### src/rtl/pll_ctrl_pkg.sv
// PLL bring-up sequencer shared types and constants.
// Imported by the sequencer top level.
package pll_ctrl_pkg;

    typedef enum logic [2:0] {
        ST_IDLE,
        ST_PROG,
        ST_CP_ON,
        ST_VCO_SETTLE,
        ST_MEASURE,
        ST_LOCKED,
        ST_FAULT
    } pll_state_t;

    localparam int PROG_LEN = 8;
    localparam int FB_DIV   = 64;
    localparam int CNT_W    = 8;

    function automatic logic [CNT_W-1:0] sat_inc(
        input logic [CNT_W-1:0] v
    );
        return (&v) ? v : v + 1'b1;
    endfunction

endpackage

### src/rtl/pll_fb_sync.sv
// Feedback clock synchroniser with rising-edge detect.
// Emits a single REF_CLK-cycle pulse per FB_CLK rising edge.
module pll_fb_sync (
    input  logic clk,
    input  logic rst_n,
    input  logic fb_clk,
    output logic fb_pulse
);

    // [0],[1] synchronise; [2] is the delayed copy for edge detect
    logic [2:0] sync_q;

    always_ff @(posedge clk or negedge rst_n) begin
        if (!rst_n) begin
            sync_q <= '0;
        end else begin
            sync_q <= {sync_q[1:0], fb_clk};
        end
    end

    assign fb_pulse = sync_q[1] & ~sync_q[2];

endmodule

### src/rtl/pll_ctrl_seq.sv
// PLL bring-up sequencer: program divider, enable charge pump and VCO,
// then verify the feedback frequency over repeated measurement windows.
module pll_ctrl_seq
    import pll_ctrl_pkg::*;
#(
    parameter int CP_DLY  = 64,
    parameter int VCO_DLY = 1024,
    parameter int WIN     = 256,
    parameter int TOL     = 1,
    parameter int MAX_TRY = 3
) (
    input  logic       REF_CLK,
    input  logic       PORB,
    input  logic       START,
    input  logic       STOP,
    input  logic [3:0] MULT,
    input  logic       FB_CLK,
    output logic [3:0] B_pll,
    output logic       EN_CP_pll,
    output logic       EN_VCO_pll,
    output logic       LOCK,
    output logic       FAULT,
    output logic       BUSY
);

    localparam int T_A   = (CP_DLY > VCO_DLY) ? CP_DLY : VCO_DLY;
    localparam int T_B   = (T_A > WIN) ? T_A : WIN;
    localparam int T_MX  = (T_B > PROG_LEN) ? T_B : PROG_LEN;
    localparam int TW    = $clog2(T_MX + 1);
    localparam int TRY_W = $clog2(MAX_TRY + 1);
    localparam int EXP_PER_MULT = WIN / FB_DIV;

    localparam logic [TW-1:0] PROG_END = TW'(PROG_LEN - 1);
    localparam logic [TW-1:0] ZERO_END = TW'(PROG_LEN);
    localparam logic [TW-1:0] CP_END   = TW'(CP_DLY - 1);
    localparam logic [TW-1:0] VCO_END  = TW'(VCO_DLY - 1);
    localparam logic [TW-1:0] WIN_END  = TW'(WIN - 1);
    localparam logic [TRY_W-1:0] TRY_LAST = TRY_W'(MAX_TRY - 1);

    pll_state_t       state_q, state_d;
    logic [3:0]       b_q, b_d;
    logic [TW-1:0]    timer_q, timer_d;
    logic [CNT_W-1:0] edge_q, edge_d, edge_now;
    logic [TRY_W-1:0] try_q, try_d;
    logic             pass_q, pass_d;
    logic             fb_pulse;
    logic             measuring;
    logic             win_end;
    logic             win_pass;
    int               exp_cnt;
    int               diff;

    pll_fb_sync u_fb_sync (
        .clk      (REF_CLK),
        .rst_n    (PORB),
        .fb_clk   (FB_CLK),
        .fb_pulse (fb_pulse)
    );

    assign measuring = (state_q == ST_MEASURE) ||
                       (state_q == ST_LOCKED);
    assign win_end   = measuring && (timer_q == WIN_END);
    // Edge on the closing cycle still belongs to this window
    assign edge_now  = fb_pulse ? sat_inc(edge_q) : edge_q;

    always_comb begin
        exp_cnt  = int'(b_q) * EXP_PER_MULT;
        diff     = int'(edge_now) - exp_cnt;
        win_pass = (diff <= TOL) && (diff >= -TOL);
    end

    always_comb begin
        state_d = state_q;
        b_d     = b_q;
        try_d   = try_q;
        pass_d  = pass_q;
        timer_d = timer_q + 1'b1;
        edge_d  = '0;
        unique case (state_q)
            ST_IDLE, ST_FAULT: begin
                if (START) begin
                    state_d = ST_PROG;
                    b_d     = MULT;
                end
            end
            ST_PROG: begin
                // Zero divider is rejected one cycle after PROG ends
                if (b_q == 4'd0) begin
                    if (timer_q == ZERO_END) state_d = ST_FAULT;
                end else if (timer_q == PROG_END) begin
                    state_d = ST_CP_ON;
                end
            end
            ST_CP_ON: begin
                if (timer_q == CP_END) state_d = ST_VCO_SETTLE;
            end
            ST_VCO_SETTLE: begin
                if (timer_q == VCO_END) begin
                    state_d = ST_MEASURE;
                    try_d   = '0;
                    pass_d  = 1'b0;
                end
            end
            ST_MEASURE: begin
                if (win_end) begin
                    if (win_pass) begin
                        if (pass_q) begin
                            state_d = ST_LOCKED;
                            pass_d  = 1'b0;
                        end else begin
                            pass_d  = 1'b1;
                        end
                    end else begin
                        pass_d = 1'b0;
                        if (try_q == TRY_LAST) state_d = ST_FAULT;
                        else try_d = try_q + 1'b1;
                    end
                end
            end
            ST_LOCKED: begin
                if (win_end && !win_pass) begin
                    state_d = ST_MEASURE;
                    try_d   = '0;
                    pass_d  = 1'b0;
                end
            end
            default: state_d = ST_IDLE;
        endcase

        if (STOP) begin
            state_d = ST_IDLE;
            b_d     = b_q;
        end

        if ((state_d != state_q) || win_end ||
            (state_d == ST_IDLE) || (state_d == ST_FAULT)) begin
            timer_d = '0;
        end

        if (measuring && !win_end && (state_d == state_q)) begin
            edge_d = edge_now;
        end
    end

    always_ff @(posedge REF_CLK or negedge PORB) begin
        if (!PORB) begin
            state_q <= ST_IDLE;
            b_q     <= '0;
            timer_q <= '0;
            edge_q  <= '0;
            try_q   <= '0;
            pass_q  <= 1'b0;
        end else begin
            state_q <= state_d;
            b_q     <= b_d;
            timer_q <= timer_d;
            edge_q  <= edge_d;
            try_q   <= try_d;
            pass_q  <= pass_d;
        end
    end

    assign B_pll      = b_q;
    assign EN_CP_pll  = (state_q == ST_CP_ON) ||
                        (state_q == ST_VCO_SETTLE) || measuring;
    assign EN_VCO_pll = (state_q == ST_VCO_SETTLE) || measuring;
    assign LOCK       = (state_q == ST_LOCKED);
    assign FAULT      = (state_q == ST_FAULT);
    assign BUSY       = !((state_q == ST_IDLE) ||
                          (state_q == ST_LOCKED) ||
                          (state_q == ST_FAULT));

endmodule

### config.mk
export PLATFORM = asap7
export DESIGN_NAME = pll_ctrl_seq
export DESIGN_NICKNAME = d
export VERILOG_FILES = /design/src/rtl/pll_ctrl_pkg.sv /design/src/rtl/pll_fb_sync.sv /design/src/rtl/pll_ctrl_seq.sv
export SDC_FILE = /design/constraint.sdc
export NUM_CORES = 1
export LEC_CHECK = 0
export BUFFER_PORTS_ARGS = -buffer_cell BUFx2_ASAP7_75t_R
export CORE_MARGIN = 1.2
export CORE_UTILIZATION = 59
export CORNER = TC
export CTS_BUF_LIST = BUFx16f_ASAP7_75t_R
export DETAILED_ROUTE_END_ITERATION = 16
export PLACE_DENSITY = 0.9
export SYNTH_ARGS = -nofsm -noshare
export SYNTH_HDL_FRONTEND = slang
export SYNTH_HIERARCHICAL = 1
export SYNTH_MINIMUM_KEEP_SIZE = 0
export SYNTH_SLANG_ARGS = --single-unit
### constraint.sdc
# times in ps, capacitances in fF
create_clock -name REF_CLK -period 1275 [get_ports REF_CLK]
set_input_delay 318.75 -clock REF_CLK [delete_from_list [all_inputs] [get_ports REF_CLK]]
set_output_delay 318.75 -clock REF_CLK [all_outputs]
set_load 0.5 [all_outputs]
After elaboration in Yosys (flattened, before gate mapping)
Index checks and enable logic that the tools add are counted.
{"block": "op_classes", "addsub": 4, "n_lt_le_gt_ge": 2, "n_eq_ne": 20, "bitwise": 3, "n_reduce_logical": 26, "muxes": 29}
{"operator": "two-way mux 3 bit", "count": 12}
{"operator": "two-way mux 8 bit", "count": 3}
{"operator": "case mux 3 bit (6 select lines)", "count": 1}
{"operator": "equality test 3 bit (second input constant)", "count": 4}
{"operator": "adder 11 x 1 -> 11 bit (second input constant)", "count": 1}
{"operator": "equality test 11 x 10 -> 1 bit (second input constant)", "count": 1}
{"operator": "equality test 11 x 3 -> 1 bit (second input constant)", "count": 1}
{"operator": "equality test 11 x 4 -> 1 bit (second input constant)", "count": 1}
{"operator": "equality test 11 x 6 -> 1 bit (second input constant)", "count": 1}
{"operator": "equality test 11 x 8 -> 1 bit (second input constant)", "count": 1}
{"operator": "two-way mux 11 bit", "count": 1}
{"operator": "two-way mux 2 bit", "count": 5}
{"operator": ">= comparator 9 x 1 -> 1 bit (second input constant)", "count": 1}
{"operator": "less-or-equal comparator 9 x 2 -> 1 bit (second input constant)", "count": 1}
{"operator": "logical OR 1 bit", "count": 9}
{"operator": "subtractor 8 x 6 -> 9 bit", "count": 1}
{"operator": "adder 8 x 1 -> 8 bit (second input constant)", "count": 1}
{"operator": "!= test 2 bit (second input constant)", "count": 4}
{"operator": "AND reduction 8 bit", "count": 1}
{"operator": "equality test 3 x 2 -> 1 bit (second input constant)", "count": 2}
{"operator": "zero test 3 bit", "count": 2}
{"operator": "case mux 2 bit (3 select lines)", "count": 1}
{"operator": "AND reduction 6 bit", "count": 1}
{"operator": "logical AND 1 bit", "count": 5}
{"operator": "16 further kinds", "count": 23}
{"block": "totals", "out_inout_bits": 9, "reg_bits": 32, "inputBits": 9, "elab_cells": 91}

Depth between registers and ports, before layout
{"block": "logic_depth", "ltp_word": 16, "mapped_depth": 15, "ltp_nobuf": 13}

Cells and area by module
The synthesis kept the hierarchy.
{"mod": "pll_ctrl_seq", "n_inst": 1, "seq_area_each_um2": 10.993, "area_per_inst_um2": 35.065, "cells_per_inst": 269}
{"mod": "pll_fb_sync", "n_inst": 1, "seq_area_each_um2": 1.137, "area_per_inst_um2": 1.458, "cells_per_inst": 7}

Least setup slack after synthesis
OpenSTA, ideal clock, no wires.
{"block": "synth_timing", "path_kind": "input -> register", "start": "input START", "end": "register timer_q[7]", "required_ps": 1253.1, "slack_ps": 709.1, "n_path_buf": 1, "cell_stages": 9, "arrival_ps": 544.0, "setup_ps": 21.9, "path_cell_list": "INVx1 AOI22x1 OA22x2 AO21x1 AO31x2 XNOR2x1 AND4x1 BUFx6f AND4x2"}
{"block": "synth_between", "elab_chain_cells": 8, "word_cells_on_any_way": 10, "cone_classes": "2 x eq/ne; 4 x mux; 4 x reduce/logical"}
{"element": "start, declared", "line_no": "pll_ctrl_seq.sv:14", "rtl": "input logic START,"}
{"element": "two-way mux 3 bit (*)", "line_no": "pll_ctrl_seq.sv:81", "rtl": "if (START) begin"}
{"element": "case mux 3 bit (6 select lines) (*)", "line_no": "pll_ctrl_seq.sv:79", "rtl": "unique case (state_q)"}
{"element": "two-way mux 3 bit (*)", "line_no": "pll_ctrl_seq.sv:130", "rtl": "if (STOP) begin"}
{"element": "!= test 3 bit", "line_no": "pll_ctrl_seq.sv:135", "rtl": "if ((state_d != state_q) || win_end ||"}
{"element": "logical OR 1 bit (2 in a row)", "line_no": "pll_ctrl_seq.sv:135"}
{"element": "logical OR 1 bit (*)", "line_no": "pll_ctrl_seq.sv:136", "rtl": "(state_d == ST_IDLE) || (state_d == ST_FAULT)) begin"}
{"element": "two-way mux 11 bit (*)", "line_no": "pll_ctrl_seq.sv:135"}
{"element": "net timer_d[7]", "line_no": "pll_ctrl_seq.sv:42", "rtl": "logic [TW-1:0] timer_q, timer_d;"}
{"element": "end signal, assigned", "line_no": "pll_ctrl_seq.sv:156", "rtl": "timer_q <= timer_d;"}
{"element": "end, declared", "line_no": "pll_ctrl_seq.sv:42"}
Mark *: on every way through the listed nets, which the timed path passes. The rest lies on a longest branch.
A chain may end at the register's enable or synchronous reset.

Worst setup path in the final report
{"block": "layout_timing", "start": "register state_q[1]", "end": "output LOCK"}
{"block": "layout_between", "elab_chain_cells": 1}
{"element": "start, declared", "line_no": "pll_ctrl_seq.sv:40", "rtl": "pll_state_t state_q, state_d;"}
{"element": "start signal, assigned", "line_no": "pll_ctrl_seq.sv:154", "rtl": "state_q <= state_d;"}
{"element": "equality test 3 bit", "line_no": "pll_ctrl_seq.sv:167", "rtl": "assign LOCK = (state_q == ST_LOCKED);"}
{"element": "end, declared", "line_no": "pll_ctrl_seq.sv:21", "rtl": "output logic LOCK,"}
No other way between the ends.

==> run_results.csv <==
group,metric,value,unit
power,peakVddDrop,0.838,mV
sta,worst_slew_pin_slew,142,ps
power,pwr-share-clk,54.0,%
place,gp_congestion,0.604,
critical_path,path_class,"register to output pin",
cts,cts_tree,"done",
routing,vias,2719,
global_routing,grt_max_degree,33,
sta,relSlewSlack,55.6,%
global_routing,grt_pass1_wl,1.13,mm
cts,cts_buffers,5,
floorplanning,rows,28,
finish,nFillCells,304,
cts,cts_resized,0,
sta,worst_slack,687,ps
critical_path,cp.required,956,ps
sta,final-hold-violation-count,0,
finish,finalInstanceArea,41.1,um2
power,power.density,1840,nW/um2
critical_path,cp-start-kind,"register",
cts,clockBufferDepth,2,
global_routing,grt_pass1_vias,2444,
sta,drv_slew,0,
critical_path,r2r_setup_slack,720,ps
cts,root_buffer,"BUFx16f",
sta,fin_crit_sh,46.1,%
yosys,synthCells,276,
floorplanning,io_pins,18,
place,dp_hpwl,496,um
routing,drc,0,
yosys,syn_avg_cell_area,0.132,um2
routing,routedWlPerCell,1.81,um
critical_path,crit_path_end_kind,"output pin",
place,dp_cells,366,
finish,insertedDiodeCount,0,
critical_path,cp_max_fo,14,
cts,clk_pin_slew,10,ps
yosys,yosysSeqAreaShare,33.2,%
routing,drt_wl_total,677,um
floorplanning,die_w,10.3,um
run_status,status,"completed",
routing,initialDrtViolationCount,96,
power,combPwrFrac,17.7,%
flow_run,max-cap-violations,0,
yosys,synth_ff_type,"DFFASRHQNx1",
global_routing,overflow,0,
sta,fmax,1700,MHz
yosys,syn-cell-area,36.5,um2
place,port_buffers,17,
finish,synthToLayoutAreaGrowth,12.5,%
critical_path,arrival,269,ps
yosys,yosysMostFrequentCell,"DFFASRHQNx1",
sta,setup_viol,0,
routing,via_per_inst,7.27,
power,seq_power_share,28.3,%
sta,rsz0062_at_grt,"false",
power,power,0.0756,mW
floorplanning,core-area,58.8,um2
power,p_switching,0.0226,mW
global_routing,grtUsageTotal,7.90,%
cts,cts_max_level,2,
cts,cts.sinks,32,
sta,fin_skew,2.47,ps
power,internal_power,0.0530,mW
place,place_ws,663,ps
sta,setup_tns,0,ps
routing,ant_nets,0,
critical_path,critPathSlowestCell,"DFFASRHQNx1",
min_path,hold_path_class,"register to register",
sta,finalCriticalPeriod,588,ps
power,p_leak,31.4,nW
critical_path,cp_cell_sequence,"INVx1 -> OR3x1 -> INVx1 -> BUFx2",
finish,drive_gt1_share,25.8,%
finish,nets,326,
critical_path,cp_common_cell,"INVx1",
yosys,ys_ff_latch,32,
power,swShare,29.8,%
yosys,synthTopCellsByCount,"DFFASRHQNx1, INVx1, NOR2x1",
yosys,synth_area_leaders,"DFFASRHQNx1, NOR2x1, OAI21x1",
floorplanning,fp.dieH,10.3,um
yosys,synth_top_area_share,33.2,%
place,place_area,39.3,um2
critical_path,critPathMaxStageDelay,107,ps
floorplanning,design.die.area,105,um2
cts,cts-hold-fix-buffers,0,
yosys,synthArstFlopShare,100,%
yosys,ys_types,43,
yosys,yosys.area.top_type,"DFFASRHQNx1",
floorplanning,initial_core_util,62.1,%
cts,postCtsSetupRepairBufs,0,
finish,layoutNonFillerInstCount,374,
routing,drtPass1Iterations,4,
cts,insertion_delay,40,ps
yosys,ys.warnings.count,33,
-- logic make-up after synthesis --
logic type	share of synthesized area (%)
other cells	0.240
compound gates	19.4
xor+xnor	5.39
simple gates	33.0
flops	33.2
fa+ha+maj	0.719
buf+inv	8.10
-- area by class of cell --
class | instances | area, um2 | area share [%]
timing repair buffer | 17 | 1.24 | 3.02
multi-input combinational | 195 | 21.3 | 52.0
tie | 32 | 1.40 | 3.41
clock inverter | 3 | 0.175 | 0.426
sequential | 32 | 12.1 | 29.5
inverter | 34 | 1.56 | 3.80
tap | 56 | 1.63 | 3.97
clock buffer | 5 | 1.60 | 3.90
-- state kept, by name, summed over array words and instances (netlist names) --
name and cells:
timer_q 11, edge_q 8, B_pll 4, state_q 3, u_fb_sync/sync_q 3, try_q 2, pass_q 1
-- per-layer routing --
metal | track usage [%] | wire length [um] | part of all wire [%] | vias to the layer above
M1 | - | - | - | 1040
M2 | 18.4 | 236 | 35 | 1476
M3 | 15.9 | 349 | 52 | 188
M4 | 2.01 | 76 | 11 | 15
M5 | 1.93 | 15 | 2.2 | 0
M6 | 0 | 0 | 0 | 0
M7 | 0 | 0 | 0 | -
-- power by group through the flow --
stage,combinational (mW),sequential [mW],clock [mW]
global route,0.0141,0.0215,0.0425
finish,0.0134,0.0214,0.0409
CTS,0.0133,0.0214,0.0411
global placement,0.0132,0.0217,0
detailed placement,0.0133,0.0217,0
floorplan,0.0116,0.0208,0
-- path summary, 6_finish.rpt --
| path | end | cells after the start | start |
|---|---|---|---|
| max reg2reg | timer_q[2] | 11 | edge_q[0] |
| min in group asynchronous | edge_q[0] | 1 | PORB |
| max in group asynchronous | edge_q[1] | 1 | PORB |
| max | LOCK | 4 | state_q[1] |
| min | u_fb_sync/sync_q[1] | 1 | u_fb_sync/sync_q[0] |
| min reg2reg | u_fb_sync/sync_q[1] | 1 | u_fb_sync/sync_q[0] |
-- through the flow --
step | hold slack, ps | utilization, %
after floorplan | 46.6 | -
after global routing | 49.6 | 69.9
final | 48.7 | 69.9
after global placement | 48.8 | 66.9
after CTS | 48.8 | 69.9
after detailed placement | 48.9 | 66.9
-- placed cells by master, fill, tap and decap left out, types with 5 or more instances in the layout --
cell type,Yosys,final
DFFASRHQNx1,32,32
TIEHIx1,2,32
INVx1,31,32
NOR2x1,18,18
BUFx2,6,17
OR3x1,15,15
NAND2x1,15,15
AND3x1,15,15
AO21x1,14,14
OAI21x1,13,13
OR5x1,11,11
OR4x1,8,8
AND4x1,8,8
OA21x2,8,8
AND2x2,7,7
AND3x2,6,6
XOR2x2,5,5
OR2x2,5,5
AND4x2,5,5
BUFx16f,0,5
-- critical path: cells and delay by family, from the launching register on --
family                 cells  cell delay, ps
and+or+nand+nor            1              43
buffers and inverters      3              77
DFF                        1             107
Note: power is estimated with default switching activity, not from simulation.
